[src/rtl/pipe_hazard_ctrl.sv]
// ============================================================================
// pipe_hazard_ctrl : stall/flush/bubble sequencer for the 5-stage pipeline
// Rev 1.0 - initial release
// ============================================================================
`default_nettype none

module pipe_hazard_ctrl #(
    parameter int TIMEOUT = 64,
    parameter int TO_W    = 7,
    parameter int CNT_W   = 16
) (
    input  logic             clk_i,
    input  logic             rst_i,
    input  logic             IDEX_MemRead_i,
    input  logic [4:0]       IDEX_RTaddr_i,
    input  logic [4:0]       IFID_RSaddr_i,
    input  logic [4:0]       IFID_RTaddr_i,
    input  logic             branch_taken_i,
    input  logic             jump_i,
    input  logic             EXMEM_MemAcc_i,
    input  logic             dmem_ack_i,
    output logic             dmem_req_o,
    output logic             PC_write_o,
    output logic             IFID_write_o,
    output logic             IFID_flush_o,
    output logic             IDEX_bubble_o,
    output logic             EXMEM_hold_o,
    output logic             MEMWB_bubble_o,
    output logic [CNT_W-1:0] stall_cnt_o,
    output logic             err_o
);

    typedef enum logic [0:0] {
        S_RUN  = 1'b0,
        S_WAIT = 1'b1
    } state_t;

    localparam logic [TO_W-1:0]  c_timeout = TO_W'(TIMEOUT);
    localparam logic [CNT_W-1:0] c_cnt_max = '1;

    state_t            state_q, state_d;
    logic [TO_W-1:0]   wcnt_q,  wcnt_d;
    logic [CNT_W-1:0]  stall_q, stall_d;
    logic              err_q,   err_d;

    logic              w_luh;
    logic              w_redir;
    logic              w_freeze;
    logic              w_req;

    assign w_luh = IDEX_MemRead_i && (IDEX_RTaddr_i != 5'd0) &&
                   ((IDEX_RTaddr_i == IFID_RSaddr_i) || (IDEX_RTaddr_i == IFID_RTaddr_i));
    assign w_redir = branch_taken_i | jump_i;

    // Memory handshake FSM: decides freeze and the next wait-counter value.
    always_comb begin
        state_d  = state_q;
        wcnt_d   = wcnt_q;
        err_d    = err_q;
        w_freeze = 1'b0;
        w_req    = 1'b0;
        unique case (state_q)
            S_RUN: begin
                w_req = EXMEM_MemAcc_i;
                if (EXMEM_MemAcc_i && !dmem_ack_i) begin
                    w_freeze = 1'b1;
                    state_d  = S_WAIT;
                    wcnt_d   = TO_W'(1);
                end
            end
            S_WAIT: begin
                w_req = 1'b1;
                if (dmem_ack_i) begin
                    state_d = S_RUN;
                    wcnt_d  = '0;
                end else if (wcnt_q == c_timeout) begin
                    err_d   = 1'b1;
                    state_d = S_RUN;
                    wcnt_d  = '0;
                end else begin
                    w_freeze = 1'b1;
                    wcnt_d   = wcnt_q + 1'b1;
                end
            end
            default: begin
                state_d = S_RUN;
                wcnt_d  = '0;
            end
        endcase
    end

    // Pipeline-register controls, highest priority first; reset forces a
    // safe NOP-injecting pattern regardless of state.
    always_comb begin
        dmem_req_o     = w_req;
        PC_write_o     = 1'b1;
        IFID_write_o   = 1'b1;
        IFID_flush_o   = 1'b0;
        IDEX_bubble_o  = 1'b0;
        EXMEM_hold_o   = 1'b0;
        MEMWB_bubble_o = 1'b0;
        if (!rst_i) begin
            dmem_req_o     = 1'b0;
            PC_write_o     = 1'b0;
            IFID_write_o   = 1'b0;
            IFID_flush_o   = 1'b1;
            IDEX_bubble_o  = 1'b1;
            EXMEM_hold_o   = 1'b0;
            MEMWB_bubble_o = 1'b1;
        end else if (w_freeze) begin
            PC_write_o     = 1'b0;
            IFID_write_o   = 1'b0;
            EXMEM_hold_o   = 1'b1;
            MEMWB_bubble_o = 1'b1;
        end else if (w_luh) begin
            // Branch in ID re-resolves next cycle once the load data is ready.
            PC_write_o     = 1'b0;
            IFID_write_o   = 1'b0;
            IDEX_bubble_o  = 1'b1;
        end else if (w_redir) begin
            IFID_flush_o   = 1'b1;
        end
    end

    always_comb begin
        stall_d = stall_q;
        if (!PC_write_o && (stall_q != c_cnt_max)) begin
            stall_d = stall_q + 1'b1;
        end
    end

    always_ff @(posedge clk_i or negedge rst_i) begin
        if (!rst_i) begin
            state_q <= S_RUN;
            wcnt_q  <= '0;
            stall_q <= '0;
            err_q   <= 1'b0;
        end else begin
            state_q <= state_d;
            wcnt_q  <= wcnt_d;
            stall_q <= stall_d;
            err_q   <= err_d;
        end
    end

    assign stall_cnt_o = stall_q;
    assign err_o       = err_q;

endmodule

`default_nettype wire

[config.mk]
export PLATFORM = ihp-sg13g2
export DESIGN_NAME = pipe_hazard_ctrl
export DESIGN_NICKNAME = d
export VERILOG_FILES = /design/src/rtl/pipe_hazard_ctrl.sv
export SDC_FILE = /design/constraint.sdc
export NUM_CORES = 1
export LEC_CHECK = 0
export CORE_MARGIN = 20
export CORE_UTILIZATION = 61
export CTS_CLUSTER_DIAMETER = 120
export CTS_CLUSTER_SIZE = 7
export DETAILED_ROUTE_END_ITERATION = 10
export DONT_BUFFER_PORTS = 1
export GPL_ROUTABILITY_DRIVEN = 0
export HOLD_SLACK_MARGIN = 0.03
export PLACE_DENSITY = 0.78
export RECOVER_POWER = 25
export SYNTH_ARGS = -nofsm -noshare
export SYNTH_HDL_FRONTEND = slang
export SYNTH_SLANG_ARGS = --single-unit
[constraint.sdc]
create_clock -name clk_i -period 1.4 [get_ports clk_i]
set_clock_uncertainty 0.05 [all_clocks]
set_input_delay 0.14 -clock clk_i [delete_from_list [all_inputs] [get_ports clk_i]]
set_output_delay 0.14 -clock clk_i [all_outputs]
set_load 0.005 [all_outputs]
==> flow_summary.html, run 1 <==
<table>
<tr><th>Metric</th><th>Value</th></tr>
<tr><th colspan="2">Status</th></tr>
<tr><td>Result of the run</td><td>completed</td></tr>
<tr><th colspan="2">Floorplan</th></tr>
<tr><td>Effective utilization at floorplan</td><td>0.656</td></tr>
<tr><td>Core outline area</td><td>0.00386 mm²</td></tr>
<tr><td>Row cnt</td><td>16</td></tr>
<tr><td>Height of the chip</td><td>104 µm</td></tr>
<tr><td>Total number of tap cells</td><td>0</td></tr>
<tr><td>Number of ports placed on the die boundary</td><td>46</td></tr>
<tr><td>Die Footprint</td><td>0.0109 mm²</td></tr>
<tr><td>Die width</td><td>104 µm</td></tr>
<tr><th colspan="2">Drt</th></tr>
<tr><td>WL final</td><td>4.93 mm</td></tr>
<tr><td>Vias per cell</td><td>6.39</td></tr>
<tr><td>Iteration count of the initial detailed-routing pass</td><td>4</td></tr>
<tr><td>Metal2 Wirelength</td><td>2.51 mm</td></tr>
<tr><td>Metal3 routed WL</td><td>2.28 mm</td></tr>
<tr><td>DRC Markers</td><td>0</td></tr>
<tr><td>Antenna Violating Nets Remaining</td><td>0</td></tr>
<tr><td>Detailed router's first-iteration violation count</td><td>78</td></tr>
<tr><td>Wire length per cell</td><td>26.6 µm</td></tr>
<tr><td>Number of vias after detailed routing</td><td>1182</td></tr>
<tr><td>Metal4 layer wire length in the routed design</td><td>131 µm</td></tr>
<tr><th colspan="2">Clock tree</th></tr>
<tr><td>Worst-Skew Late Latency</td><td>0.21 ns</td></tr>
<tr><td>Clock tree from TritonCTS</td><td>built</td></tr>
<tr><td>Root cell of the clock tree</td><td>buf_2</td></tr>
<tr><td>Clock buffers created by TritonCTS</td><td>5</td></tr>
<tr><td>Count of H-tree levels built during CTS</td><td>2</td></tr>
<tr><td>Clock tree sinks</td><td>25</td></tr>
<tr><td>Clock transition at the registers of the reported paths</td><td>0.07 ns</td></tr>
<tr><td>Maximum clock path buffer count</td><td>2</td></tr>
<tr><th colspan="2">Worst setup path</th></tr>
<tr><td>Worst Path Max Fanout</td><td>4</td></tr>
<tr><td>CP Capture Type</td><td>flip-flop</td></tr>
<tr><td>Sort of element at the start of the critical path</td><td>flip-flop</td></tr>
<tr><td>Cells traversed along the worst timing path</td><td>and4_1 -&gt; and3_1 -&gt; nand4_1 -&gt; buf_2 -&gt; nor2b_2 -&gt; nand3_1 -&gt; mux2_1</td></tr>
<tr><td>Path depth of the worst reg2reg path</td><td>7</td></tr>
<tr><td>Critical path class</td><td>reg2reg</td></tr>
<tr><td>Arr. time, crit path</td><td>1.35 ns</td></tr>
<tr><td>Worst stage delay on the critical path</td><td>0.20 ns</td></tr>
<tr><td>Highest-delay cell along the critical path</td><td>dfrbpq_2</td></tr>
<tr><td>Required time of the worst setup path</td><td>1.43 ns</td></tr>
<tr><th colspan="2">Global route</th></tr>
<tr><td>Maximum number of pins on one net before global-route repair</td><td>26</td></tr>
<tr><td>Total routing resource utilization after global routing</td><td>0.0620</td></tr>
<tr><td>Wire length of the first global-routing pass</td><td>7.34 mm</td></tr>
<tr><td>Vias in the first global route</td><td>1110</td></tr>
<tr><td>Total global routing overflow</td><td>0</td></tr>
<tr><td>Number of antenna violations at the first check in global routing</td><td>0</td></tr>
<tr><th colspan="2">STA</th></tr>
<tr><td>Hold Worst Slack</td><td>0.0815 ns</td></tr>
<tr><td>Unrepaired setup endpoints after global routing</td><td>yes</td></tr>
<tr><td>Sum Neg Setup Slack</td><td>0 ns</td></tr>
<tr><td>Pins over their fanout limit</td><td>0</td></tr>
<tr><td>Setup-failing EPs final</td><td>0</td></tr>
<tr><td>Min Clock Period, post-route</td><td>1.32 ns</td></tr>
<tr><td>Ratio of final minimum period to clock period</td><td>0.941</td></tr>
<tr><td>Max_slew headroom</td><td>0.877</td></tr>
<tr><td>Worst Tran Pin Value</td><td>0.308 ns</td></tr>
<tr><td>Highest Clock Rate</td><td>759 MHz</td></tr>
<tr><td>Final hold viol count</td><td>0</td></tr>
<tr><td>Pins Over Slew Limit</td><td>0</td></tr>
<tr><th colspan="2">Finish</th></tr>
<tr><td>Diodes inserted</td><td>0</td></tr>
<tr><td>Number of nets in the final layout</td><td>206</td></tr>
<tr><td>P&amp;R area growth vs syn</td><td>10.2%</td></tr>
<tr><td>Most common library cell in the layout ignoring fill and taps</td><td>buf_1</td></tr>
<tr><td>Post-route design area</td><td>0.00279 mm²</td></tr>
<tr><td>Layout cell share with drive strength beyond 1</td><td>0.0973</td></tr>
<tr><td>Leading cell types in the layout, fill and taps excluded</td><td>buf_1, dfrbpq_1, o21ai_1</td></tr>
<tr><td>Layout Utilization</td><td>0.723</td></tr>
<tr><th colspan="2">Yosys</th></tr>
<tr><td>Ranking of synthesized cells by area</td><td>dfrbpq_1, xnor2_1, xor2_1</td></tr>
<tr><td>Number of distinct library cells after synthesis</td><td>26</td></tr>
<tr><td>Cell count after synthesis</td><td>154</td></tr>
<tr><td>Yosys warns</td><td>1</td></tr>
<tr><td>Cell type with the highest aggregate area in the netlist</td><td>dfrbpq_1</td></tr>
<tr><td>Number of register bits inferred by synthesis</td><td>25</td></tr>
<tr><td>Syn Nets</td><td>176</td></tr>
<tr><td>Mean area per synthesized cell</td><td>16.4 µm²</td></tr>
<tr><td>Synthesized cell area</td><td>0.00253 mm²</td></tr>
<tr><td>Share of the synthesized area in the top cell type</td><td>0.484</td></tr>
<tr><td>Portion of the post-synthesis area used by sequential elements</td><td>0.484</td></tr>
<tr><th colspan="2">Power</th></tr>
<tr><td>Leakage power figure</td><td>0.0821 µW</td></tr>
<tr><td>Worst voltage drop across the vdd grid</td><td>2.51 mV</td></tr>
<tr><td>Final Power</td><td>1640 µW</td></tr>
<tr><td>Power density relative to cell area</td><td>586 mW/mm²</td></tr>
<tr><th colspan="2">Place</th></tr>
<tr><td>HPWL after detailed placement</td><td>3.60 mm</td></tr>
<tr><td>Placed cell areas</td><td>0.00257 mm²</td></tr>
<tr><td>Buffers added on ports</td><td>0</td></tr>
<tr><th colspan="2">Job</th></tr>
<tr><td>Max-cap viol count</td><td>0</td></tr>
<tr><th colspan="2">Min path</th></tr>
<tr><td>Hold/Removal Path Class</td><td>in2reg</td></tr>
<tr><td>Worst Hold Depth</td><td>3</td></tr>
</table>
## worst paths after layout
check                                              endpoint                  startpoint  slack [ns]
worst max register to register  stall_cnt_o[14]$_DFFE_PN0P_  stall_cnt_o[1]$_DFFE_PN0P_        0.08
worst min-delay path                  wcnt_q[4]$_DFFE_PN0P_                  dmem_ack_i        0.08
worst max-delay path            stall_cnt_o[14]$_DFFE_PN0P_  stall_cnt_o[1]$_DFFE_PN0P_        0.08
max in group asynchronous             wcnt_q[3]$_DFFE_PN0P_                       rst_i        0.47
min in group asynchronous             wcnt_q[5]$_DFFE_PN0P_                       rst_i        0.50
worst min register to register        wcnt_q[4]$_DFFE_PN0P_       wcnt_q[4]$_DFFE_PN0P_        0.26
## through the flow
stage	setup slack, ns	cells
floorplan	0.102	154
global placement	0.0651	161
finish	0.0820	185
CTS	0.0105	172
detailed placement	0.0623	161
global route	-0.0184	185
## critical path, delay by kind of cell, from the launching register on
family / cells / cell delay (ns)
buffers and inverters: 1 / 0.12
flip-flops: 1 / 0.20
AND/OR/NAND/NOR: 5 / 0.67
multiplexers: 1 / 0.17
## cells by family after synthesis
family                 after synthesis  synth area share
flip-flops                          25             0.484
AO/OA/AOI/OAI                       24            0.0909
multiplexers                         2            0.0143
AND/OR/NAND/NOR                     68             0.248
XOR/XNOR                            22             0.126
buffers and inverters               13            0.0373
## cell type report
type                       count  area, µm²
clock inverter                 3       16.3
fill                         171       1070
inverter                       9       49.0
timing repair buffer          27        220
sequential                    25       1230
clock buffer                   5       45.4
multi-input combinational    116       1230
## sequential cells by signal, indices dropped and copies added, names as in the netlist
| name | cells |
|---|---|
| stall_cnt_o | 16 |
| err_o | 1 |
| state_q | 1 |
| wcnt_q | 7 |
## timing repair
action,CTS,global route
hold buffers,2,0
endpoints found under the hold margin,27,0
setup buffers,1,9
resized for setup,2,9
cloned,0,0
endpoints found under the setup margin,3,16
pin swaps,0,7
## cells in the mapped netlist, drive strengths merged
| library cell | n |
|---|---|
| a21o | 2 |
| a21oi | 6 |
| a22oi | 3 |
| and2 | 5 |
| and3 | 4 |
| and4 | 2 |
| buf | 4 |
| dfrbpq | 25 |
| inv | 9 |
| mux2 | 2 |
| nand2 | 12 |
| nand3 | 10 |
| nand3b | 1 |
| nand4 | 6 |
| nor2 | 13 |
| nor2b | 5 |
| nor3 | 5 |
| o21ai | 13 |
| or2 | 3 |
| or3 | 1 |
| or4 | 1 |
| xnor2 | 11 |
| xor2 | 11 |
## report_power, final
group | internal (µW) | total, µW | switching, µW
clock | 78.3 | 224 | 146
sequential | 1110 | 1160 | 50.6
combinational | 123 | 254 | 132
total | 1310 | 1640 | 328
## metal layers
| layer | part of all wire | track usage |
|---|---|---|
| Metal2 | 0.51 | 0.155 |
| Metal4 | 0.027 | 0 |
| Metal5 | 0 | 0 |
| Metal3 | 0.46 | 0.100 |
Power figures use the tool's default switching activity.
==> run 2, diff against run 1 <==
- CORE_ASPECT_RATIO: not set -> 0.7
- CORE_UTILIZATION: 61 -> 45
- PLACE_DENSITY: 0.78 -> 0.6
==> flow_summary.html, run 2 (synthesis gave the netlist of run 1 again) <==
<table>
<tr><th>Metric</th><th>Value</th></tr>
<tr><th colspan="2">Worst setup path</th></tr>
<tr><td>Sort of element at the start of the critical path</td><td>flip-flop (unchanged)</td></tr>
<tr><td>Critical path class</td><td>reg2out (was reg2reg)</td></tr>
<tr><td>Arr. time, crit path</td><td>1.14 ns (was 1.35 ns)</td></tr>
<tr><td>Path depth of the worst reg2reg path</td><td>7 (unchanged)</td></tr>
<tr><td>Required time of the worst setup path</td><td>1.21 ns (was 1.43 ns)</td></tr>
<tr><td>End of the worst register-to-register path</td><td>stall_cnt_o[6]$_DFFE_PN0P_ (was stall_cnt_o[14]$_DFFE_PN0P_)</td></tr>
<tr><td>CP Capture Type</td><td>output pin (was flip-flop)</td></tr>
<tr><td>Reg-to-reg critical path startpoint</td><td>stall_cnt_o[1]$_DFFE_PN0P_ (unchanged)</td></tr>
<tr><td>Worst-case register-to-register setup slack</td><td>0.10 ns (was 0.08 ns)</td></tr>
<tr><td>Worst Path Max Fanout</td><td>5 (was 4)</td></tr>
<tr><th colspan="2">Finish</th></tr>
<tr><td>Most common library cell in the layout ignoring fill and taps</td><td>dfrbpq_1 (was buf_1)</td></tr>
<tr><td>Max reg flops</td><td>16 (unchanged)</td></tr>
<tr><td>Layout cell share with drive strength beyond 1</td><td>0.104 (was 0.0973)</td></tr>
<tr><td>P&amp;R area growth vs syn</td><td>10.3% (was 10.2%)</td></tr>
<tr><td>Count of placed standard cells in the final layout, fillers left out</td><td>182 (was 185)</td></tr>
<tr><td>Number of nets in the final layout</td><td>203 (was 206)</td></tr>
<tr><td>Leading cell types in the layout, fill and taps excluded</td><td>dfrbpq_1, buf_1, o21ai_1 (was buf_1, dfrbpq_1, o21ai_1)</td></tr>
<tr><td>Diodes inserted</td><td>0 (unchanged)</td></tr>
<tr><th colspan="2">Place</th></tr>
<tr><td>Buffers added on ports</td><td>0 (unchanged)</td></tr>
<tr><td>Placed cells</td><td>159 (was 161)</td></tr>
<tr><td>HPWL after detailed placement</td><td>3.86 mm (was 3.60 mm)</td></tr>
<tr><th colspan="2">Power</th></tr>
<tr><td>Power density relative to cell area</td><td>612 mW/mm² (was 586 mW/mm²)</td></tr>
<tr><td>Final Power</td><td>1710 µW (was 1640 µW)</td></tr>
<tr><td>Worst voltage drop across the vdd grid</td><td>7.77 mV (was 2.51 mV)</td></tr>
<tr><td>Leakage power figure</td><td>0.156 µW (was 0.0821 µW)</td></tr>
<tr><th colspan="2">Min path</th></tr>
<tr><td>Worst Hold Depth</td><td>2 (was 3)</td></tr>
<tr><td>Min-Delay Endpoint</td><td>wcnt_q[0]$_DFFE_PN0P_ (was wcnt_q[4]$_DFFE_PN0P_)</td></tr>
<tr><td>Hold Startpoint</td><td>dmem_ack_i (unchanged)</td></tr>
<tr><td>Hold/Removal Path Class</td><td>in2reg (unchanged)</td></tr>
<tr><th colspan="2">Floorplan</th></tr>
<tr><td>Die width</td><td>130 µm (was 104 µm)</td></tr>
<tr><td>Number of ports placed on the die boundary</td><td>46 (unchanged)</td></tr>
<tr><td>Effective utilization at floorplan</td><td>0.500 (was 0.656)</td></tr>
<tr><td>Core outline area</td><td>0.00506 mm² (was 0.00386 mm²)</td></tr>
<tr><td>Row cnt</td><td>15 (was 16)</td></tr>
<tr><td>Die Footprint</td><td>0.0133 mm² (was 0.0109 mm²)</td></tr>
<tr><td>Height of the chip</td><td>103 µm (was 104 µm)</td></tr>
<tr><td>Total number of tap cells</td><td>0 (unchanged)</td></tr>
<tr><th colspan="2">Clock tree</th></tr>
<tr><td>Clock transition at the registers of the reported paths</td><td>0.05 ns (was 0.07 ns)</td></tr>
<tr><td>Worst-Skew Late Latency</td><td>0.19 ns (was 0.21 ns)</td></tr>
<tr><td>Maximum clock path buffer count</td><td>2 (unchanged)</td></tr>
<tr><td>Clock tree sinks</td><td>25 (unchanged)</td></tr>
<tr><td>Clock tree from TritonCTS</td><td>built (unchanged)</td></tr>
<tr><td>Root cell of the clock tree</td><td>buf_4 (was buf_2)</td></tr>
<tr><td>Clock buffers created by TritonCTS</td><td>5 (unchanged)</td></tr>
<tr><td>Count of H-tree levels built during CTS</td><td>2 (unchanged)</td></tr>
<tr><th colspan="2">Global route</th></tr>
<tr><td>Total global routing overflow</td><td>0 (unchanged)</td></tr>
<tr><td>Total routing resource utilization after global routing</td><td>0.0543 (was 0.0620)</td></tr>
<tr><td>Wire length of the first global-routing pass</td><td>7.98 mm (was 7.34 mm)</td></tr>
<tr><td>Number of antenna violations at the first check in global routing</td><td>0 (unchanged)</td></tr>
<tr><td>Vias in the first global route</td><td>1150 (was 1110)</td></tr>
<tr><td>Maximum number of pins on one net before global-route repair</td><td>26 (unchanged)</td></tr>
<tr><th colspan="2">STA</th></tr>
<tr><td>Min Clock Period, post-route</td><td>1.33 ns (was 1.32 ns)</td></tr>
<tr><td>Final hold viol count</td><td>0 (unchanged)</td></tr>
<tr><td>Worst Tran Pin Value</td><td>0.358 ns (was 0.308 ns)</td></tr>
<tr><td>Pins over their fanout limit</td><td>0 (unchanged)</td></tr>
<tr><td>Ratio of final minimum period to clock period</td><td>0.948 (was 0.941)</td></tr>
<tr><td>Highest Clock Rate</td><td>753 MHz (was 759 MHz)</td></tr>
<tr><td>Pins Over Slew Limit</td><td>0 (unchanged)</td></tr>
<tr><td>Setup-failing EPs final</td><td>0 (unchanged)</td></tr>
<tr><td>Unrepaired setup endpoints after global routing</td><td>no (was yes)</td></tr>
<tr><td>Max_slew headroom</td><td>0.857 (was 0.877)</td></tr>
<tr><th colspan="2">Drt</th></tr>
<tr><td>WL final</td><td>5.19 mm (was 4.93 mm)</td></tr>
<tr><td>Metal3 routed WL</td><td>2.60 mm (was 2.28 mm)</td></tr>
<tr><td>Iteration count of the initial detailed-routing pass</td><td>4 (unchanged)</td></tr>
<tr><td>Number of vias after detailed routing</td><td>1160 (was 1182)</td></tr>
<tr><td>Metal4 layer wire length in the routed design</td><td>190 µm (was 131 µm)</td></tr>
<tr><td>Vias per cell</td><td>6.37 (was 6.39)</td></tr>
<tr><td>Metal2 Wirelength</td><td>2.40 mm (was 2.51 mm)</td></tr>
<tr><td>Detailed router's first-iteration violation count</td><td>34 (was 78)</td></tr>
<tr><td>DRC Markers</td><td>0 (unchanged)</td></tr>
<tr><td>Wire length per cell</td><td>28.5 µm (was 26.6 µm)</td></tr>
<tr><td>Uppermost signal routing layer after detailed routing</td><td>Metal4 (unchanged)</td></tr>
<tr><td>Antenna Violating Nets Remaining</td><td>0 (unchanged)</td></tr>
<tr><th colspan="2">Status</th></tr>
<tr><td>Result of the run</td><td>completed (unchanged)</td></tr>
<tr><th colspan="2">Job</th></tr>
<tr><td>Max-cap viol count</td><td>0 (unchanged)</td></tr>
</table>
run 2: changes by cell type in the layout (fill, tap and decap cells not counted), moves of 2 or more:
| cell | change |
|---|---|
| buf_1 | -3 |
| buf_2 | -4 |
| buf_4 | +5 |
| dfrbpq_1 | +2 |
| dfrbpq_2 | -2 |
run 2: how the worst max path moves through the flow:
stage / from / cells after the start / to
4_1_cts: wcnt_q[1]$_DFFE_PN0P_ / 6 / IFID_flush_o
3_5_place_dp: wcnt_q[1]$_DFFE_PN0P_ / 7 / stall_cnt_o[6]$_DFFE_PN0P_
5_1_grt: wcnt_q[1]$_DFFE_PN0P_ / 6 / IFID_flush_o
3_3_place_gp: wcnt_q[1]$_DFFE_PN0P_ / 7 / stall_cnt_o[5]$_DFFE_PN0P_
6_report: wcnt_q[1]$_DFFE_PN0P_ / 6 / IFID_flush_o
2_1_floorplan: stall_cnt_o[0]$_DFFE_PN0P_ / 7 / stall_cnt_o[6]$_DFFE_PN0P_
run 2: routing by layer:
layer | vias up | global-route usage
Metal5 | - | 0
Metal4 | 0 | 0
Metal3 | 35 | 0.0934
Metal2 | 525 | 0.128
Metal1 | 600 | -
run 2: area by class of cell:
class                      count  area (µm²)
inverter                       9        49.0
sequential                    25        1230
clock inverter                 3        16.3
timing repair buffer          24         191
multi-input combinational    116        1240
clock buffer                   5        72.6
fill                         274        2270
run 2: per-stage QoR:
stage | area [µm²] | utilization | setup WS [ns] | setup TNS (ns) | hold slack (ns)
4_1_cts | 2690 | 0.530 | 0.000225 | 0 | 0.0518
3_5_place_dp | 2550 | 0.504 | -0.0109 | -0.0207 | 0.198
2_1_floorplan | 2530 | - | 0.102 | 0 | 0.187
5_1_grt | 2790 | 0.552 | 0.000880 | 0 | 0.0561
3_3_place_gp | 2550 | 0.504 | 0.00384 | 0 | 0.198
6_report | 2790 | 0.552 | 0.0725 | 0 | 0.0522
run 2: worst max-delay path, stage by stage, from the launching register on:
cell	delay, ns
dfrbpq_1	0.22
nor3_2	0.11
nand4_1	0.14
a21oi_2	0.12
o21ai_1	0.11
buf_2	0.11
o21ai_1	0.13
run 2: report_power, final:
| group | internal (µW) | switching, µW | total (µW) |
|---|---|---|---|
| clock | 138 | 152 | 291 |
| sequential | 1110 | 53.8 | 1160 |
| combinational | 121 | 135 | 255 |
| total | 1370 | 341 | 1710 |
run 2: repair_timing:
action / CTS / global route
hold buffers: 1 / 0
gates resized for setup: 2 / 10
pin swaps: 2 / 6
setup buffers: 2 / 8
endpoints found under the hold margin: 25 / 0
setup endpoints to repair: 10 / 17
cloned: 0 / 0
==> run 3, diff against run 2 <==
- CAP_MARGIN: not set -> 30
- CTS_BUF_LIST: not set -> sg13g2_buf_8
- SETUP_SLACK_MARGIN: not set -> 0.15
==> flow_summary.html, run 3 (synthesis gave the netlist of run 1 again) <==
<table>
<tr><th>Metric</th><th>Value</th></tr>
<tr><th colspan="2">Status</th></tr>
<tr><td>Result of the run</td><td>completed (unchanged)</td></tr>
<tr><th colspan="2">Finish</th></tr>
<tr><td>Number of nets in the final layout</td><td>204 (was 203)</td></tr>
<tr><td>Count of placed standard cells in the final layout, fillers left out</td><td>183 (was 182)</td></tr>
<tr><td>Diodes inserted</td><td>0 (unchanged)</td></tr>
<tr><td>Most common library cell in the layout ignoring fill and taps</td><td>buf_1 (was dfrbpq_1)</td></tr>
<tr><td>Leading cell types in the layout, fill and taps excluded</td><td>buf_1, dfrbpq_1, o21ai_1, inv_1, nand2_1 (was dfrbpq_1, buf_1, o21ai_1)</td></tr>
<tr><td>Layout cell share with drive strength beyond 1</td><td>0.169 (was 0.104)</td></tr>
<tr><td>P&amp;R area growth vs syn</td><td>13.5% (was 10.3%)</td></tr>
<tr><td>Number of fillers in the final layout</td><td>274 (unchanged)</td></tr>
<tr><td>Area occupied by multi-input gates</td><td>0.00124 mm² (about the same)</td></tr>
<tr><td>Storage element area</td><td>0.00124 mm² (was 0.00123 mm²)</td></tr>
<tr><td>Max reg flops</td><td>16 (unchanged)</td></tr>
<tr><th colspan="2">Power</th></tr>
<tr><td>Fraction of power consumed by combinational cells</td><td>0.133 (was 0.149)</td></tr>
<tr><td>Internal power contribution</td><td>1520 µW (was 1370 µW)</td></tr>
<tr><td>Leakage power figure</td><td>0.152 µW (was 0.156 µW)</td></tr>
<tr><td>Sw Pwr</td><td>367 µW (was 341 µW)</td></tr>
<tr><td>Power density relative to cell area</td><td>656 mW/mm² (was 612 mW/mm²)</td></tr>
<tr><td>Final Power</td><td>1890 µW (was 1710 µW)</td></tr>
<tr><td>Worst voltage drop across the vdd grid</td><td>6.10 mV (was 7.77 mV)</td></tr>
<tr><td>Seq pwr share</td><td>0.626 (was 0.681)</td></tr>
<tr><td>Proportion of power drawn by the clock network</td><td>0.241 (was 0.170)</td></tr>
<tr><td>Switching share of power</td><td>0.194 (was 0.199)</td></tr>
<tr><th colspan="2">Global route</th></tr>
<tr><td>Maximum number of pins on one net before global-route repair</td><td>29 (was 26)</td></tr>
<tr><td>Total routing resource utilization after global routing</td><td>0.0551 (was 0.0543)</td></tr>
<tr><td>Wire length of the first global-routing pass</td><td>8.23 mm (was 7.98 mm)</td></tr>
<tr><td>Number of antenna violations at the first check in global routing</td><td>0 (unchanged)</td></tr>
<tr><td>Total global routing overflow</td><td>0 (unchanged)</td></tr>
<tr><td>Vias in the first global route</td><td>1203 (was 1150)</td></tr>
<tr><th colspan="2">Drt</th></tr>
<tr><td>Metal4 layer wire length in the routed design</td><td>100 µm (was 190 µm)</td></tr>
<tr><td>Vias per cell</td><td>6.48 (was 6.37)</td></tr>
<tr><td>Wire length per cell</td><td>29.2 µm (was 28.5 µm)</td></tr>
<tr><td>DRC Markers</td><td>0 (unchanged)</td></tr>
<tr><td>Number of vias after detailed routing</td><td>1186 (was 1160)</td></tr>
<tr><td>WL final</td><td>5.34 mm (was 5.19 mm)</td></tr>
<tr><td>Metal3 routed WL</td><td>2.63 mm (was 2.60 mm)</td></tr>
<tr><td>Antenna Violating Nets Remaining</td><td>0 (unchanged)</td></tr>
<tr><td>Detailed router's first-iteration violation count</td><td>65 (was 34)</td></tr>
<tr><td>Metal2 Wirelength</td><td>2.61 mm (was 2.40 mm)</td></tr>
<tr><td>Iteration count of the initial detailed-routing pass</td><td>4 (unchanged)</td></tr>
<tr><th colspan="2">Clock tree</th></tr>
<tr><td>Clock transition at the registers of the reported paths</td><td>0.03 ns (was 0.05 ns)</td></tr>
<tr><td>Root cell of the clock tree</td><td>buf_8 (was buf_4)</td></tr>
<tr><td>Count of H-tree levels built during CTS</td><td>2 (unchanged)</td></tr>
<tr><td>Clock tree from TritonCTS</td><td>built (unchanged)</td></tr>
<tr><td>Maximum clock path buffer count</td><td>2 (unchanged)</td></tr>
<tr><td>Clock tree sinks</td><td>25 (unchanged)</td></tr>
<tr><td>Clock buffers created by TritonCTS</td><td>5 (unchanged)</td></tr>
<tr><td>Hold buffers post-CTS</td><td>0 (was 1)</td></tr>
<tr><td>Worst-Skew Late Latency</td><td>0.15 ns (was 0.19 ns)</td></tr>
<tr><th colspan="2">Floorplan</th></tr>
<tr><td>Row cnt</td><td>15 (unchanged)</td></tr>
<tr><td>Height of the chip</td><td>103 µm (unchanged)</td></tr>
<tr><td>Number of ports placed on the die boundary</td><td>46 (unchanged)</td></tr>
<tr><td>Core outline area</td><td>0.00506 mm² (unchanged)</td></tr>
<tr><td>Total number of tap cells</td><td>0 (unchanged)</td></tr>
<tr><td>Effective utilization at floorplan</td><td>0.500 (unchanged)</td></tr>
<tr><td>Die width</td><td>130 µm (unchanged)</td></tr>
<tr><td>Die Footprint</td><td>0.0133 mm² (unchanged)</td></tr>
<tr><th colspan="2">STA</th></tr>
<tr><td>Pins over their fanout limit</td><td>0 (unchanged)</td></tr>
<tr><td>Worst Tran Pin Value</td><td>0.356 ns (was 0.358 ns)</td></tr>
<tr><td>Min Clock Period, post-route</td><td>1.25 ns (was 1.33 ns)</td></tr>
<tr><td>Final hold viol count</td><td>0 (unchanged)</td></tr>
<tr><td>Pins Over Slew Limit</td><td>0 (unchanged)</td></tr>
<tr><td>Ratio of final minimum period to clock period</td><td>0.894 (was 0.948)</td></tr>
<tr><td>Setup-failing EPs final</td><td>0 (unchanged)</td></tr>
<tr><td>Unrepaired setup endpoints after global routing</td><td>yes (was no)</td></tr>
<tr><td>Max_slew headroom</td><td>0.858 (was 0.857)</td></tr>
<tr><td>Worst Setup Slack, final</td><td>0.148 ns (was 0.0725 ns)</td></tr>
<tr><td>Sum Neg Setup Slack</td><td>0 ns (unchanged)</td></tr>
<tr><td>Highest Clock Rate</td><td>799 MHz (was 753 MHz)</td></tr>
<tr><th colspan="2">Min path</th></tr>
<tr><td>Hold/Removal Path Class</td><td>in2async (was in2reg)</td></tr>
<tr><th colspan="2">Worst setup path</th></tr>
<tr><td>Most repeated library cell on the critical path</td><td>nand4_1 (was o21ai_1)</td></tr>
<tr><td>Arr. time, crit path</td><td>1.22 ns (was 1.14 ns)</td></tr>
<tr><td>Cells traversed along the worst timing path</td><td>and4_1 -&gt; and3_1 -&gt; nand4_1 -&gt; buf_2 -&gt; nor2b_2 -&gt; nand4_1 -&gt; xnor2_1 (was nor3_2 -&gt; nand4_1 -&gt; a21oi_2 -&gt; o21ai_1 -&gt; buf_2 -&gt; o21ai_1)</td></tr>
<tr><td>Sort of element at the start of the critical path</td><td>flip-flop (unchanged)</td></tr>
<tr><td>Highest-delay cell along the critical path</td><td>dfrbpq_2 (was dfrbpq_1)</td></tr>
<tr><td>Required time of the worst setup path</td><td>1.37 ns (was 1.21 ns)</td></tr>
<tr><td>CP Capture Type</td><td>flip-flop (was output pin)</td></tr>
<tr><td>Critical path class</td><td>reg2reg (was reg2out)</td></tr>
<tr><td>Worst Path Max Fanout</td><td>5 (unchanged)</td></tr>
<tr><td>Worst stage delay on the critical path</td><td>0.18 ns (was 0.22 ns)</td></tr>
<tr><th colspan="2">Place</th></tr>
<tr><td>Placed cells</td><td>158 (was 159)</td></tr>
<tr><td>Buffers added on ports</td><td>0 (unchanged)</td></tr>
<tr><td>HPWL after detailed placement</td><td>3.88 mm (was 3.86 mm)</td></tr>
<tr><td>Worst slack at placement</td><td>0.00722 ns (was -0.0109 ns)</td></tr>
<tr><th colspan="2">Job</th></tr>
<tr><td>Max-cap viol count</td><td>0 (unchanged)</td></tr>
</table>
==> run 3: cell count changes in the layout (fill, tap and decap cells not counted), moves of 2 or more <==
cell      change
buf_2         +2
buf_4         -5
buf_8         +6
dfrbpq_1      -7
dfrbpq_2      +7
==> run 3: path summary, 6_finish.rpt <==
kind	from	end	slack (ns)	cells past startpoint
setup / recovery	stall_cnt_o[3]$_DFFE_PN0P_	stall_cnt_o[12]$_DFFE_PN0P_	0.15	7
hold / removal	rst_i	stall_cnt_o[11]$_DFFE_PN0P_	0.04	0
setup reg to reg	stall_cnt_o[3]$_DFFE_PN0P_	stall_cnt_o[12]$_DFFE_PN0P_	0.15	7
hold reg to reg	stall_cnt_o[10]$_DFFE_PN0P_	stall_cnt_o[10]$_DFFE_PN0P_	0.25	1
max in group asynchronous	rst_i	wcnt_q[3]$_DFFE_PN0P_	1.23	0
min in group clk_i	dmem_ack_i	state_q$_DFF_PN0_	0.10	2
==> run 3: timing repair <==
action,in CTS,in global routing
setup endpoints to repair,19,20
setup buffers,10,7
pin swaps,7,14
gates resized for setup,9,16
==> run 3: layout make-up <==
cell class                 count  share of cell area
timing repair buffer          25              0.0726
inverter                       9              0.0170
clock buffer                   5              0.0410
sequential                    25               0.432
multi-input combinational    116               0.432
clock inverter                 3             0.00568
==> run 3: layer usage <==
| layer | share of wire | up-vias | global-route usage |
|---|---|---|---|
| Metal5 | 0 | - | 0 |
| Metal4 | 0.019 | 0 | 0 |
| Metal3 | 0.49 | 22 | 0.0954 |
| Metal2 | 0.49 | 560 | 0.129 |
| Metal1 | - | 604 | - |
==> run 3: metrics by stage <==
step	hold WS, ns	utilization	instance area [µm²]
after global routing	0.0376	0.568	2880
after detailed placement	0.200	0.503	2550
final	0.0417	0.568	2880
after global placement	0.198	0.503	2550
after floorplan	0.187	-	2530
after CTS	0.0454	0.550	2780
==> run 3: power by group through the flow <==
stage | combinational, µW | sequential (µW) | clock [µW]
2_1_floorplan | 140 | 1190 | 0
3_3_place_gp | 217 | 1180 | 0
3_5_place_dp | 223 | 1190 | 0
4_1_cts | 235 | 1180 | 459
5_1_grt | 281 | 1190 | 489
6_report | 251 | 1180 | 455
==> run 3: critical path, delay by kind of cell, from the launching register on <==
family | cells | cell delay [ns]
DFF | 1 | 0.18
and+or+nand+nor | 5 | 0.64
xor gates and xnor gates | 1 | 0.13
buffers and inverters | 1 | 0.13
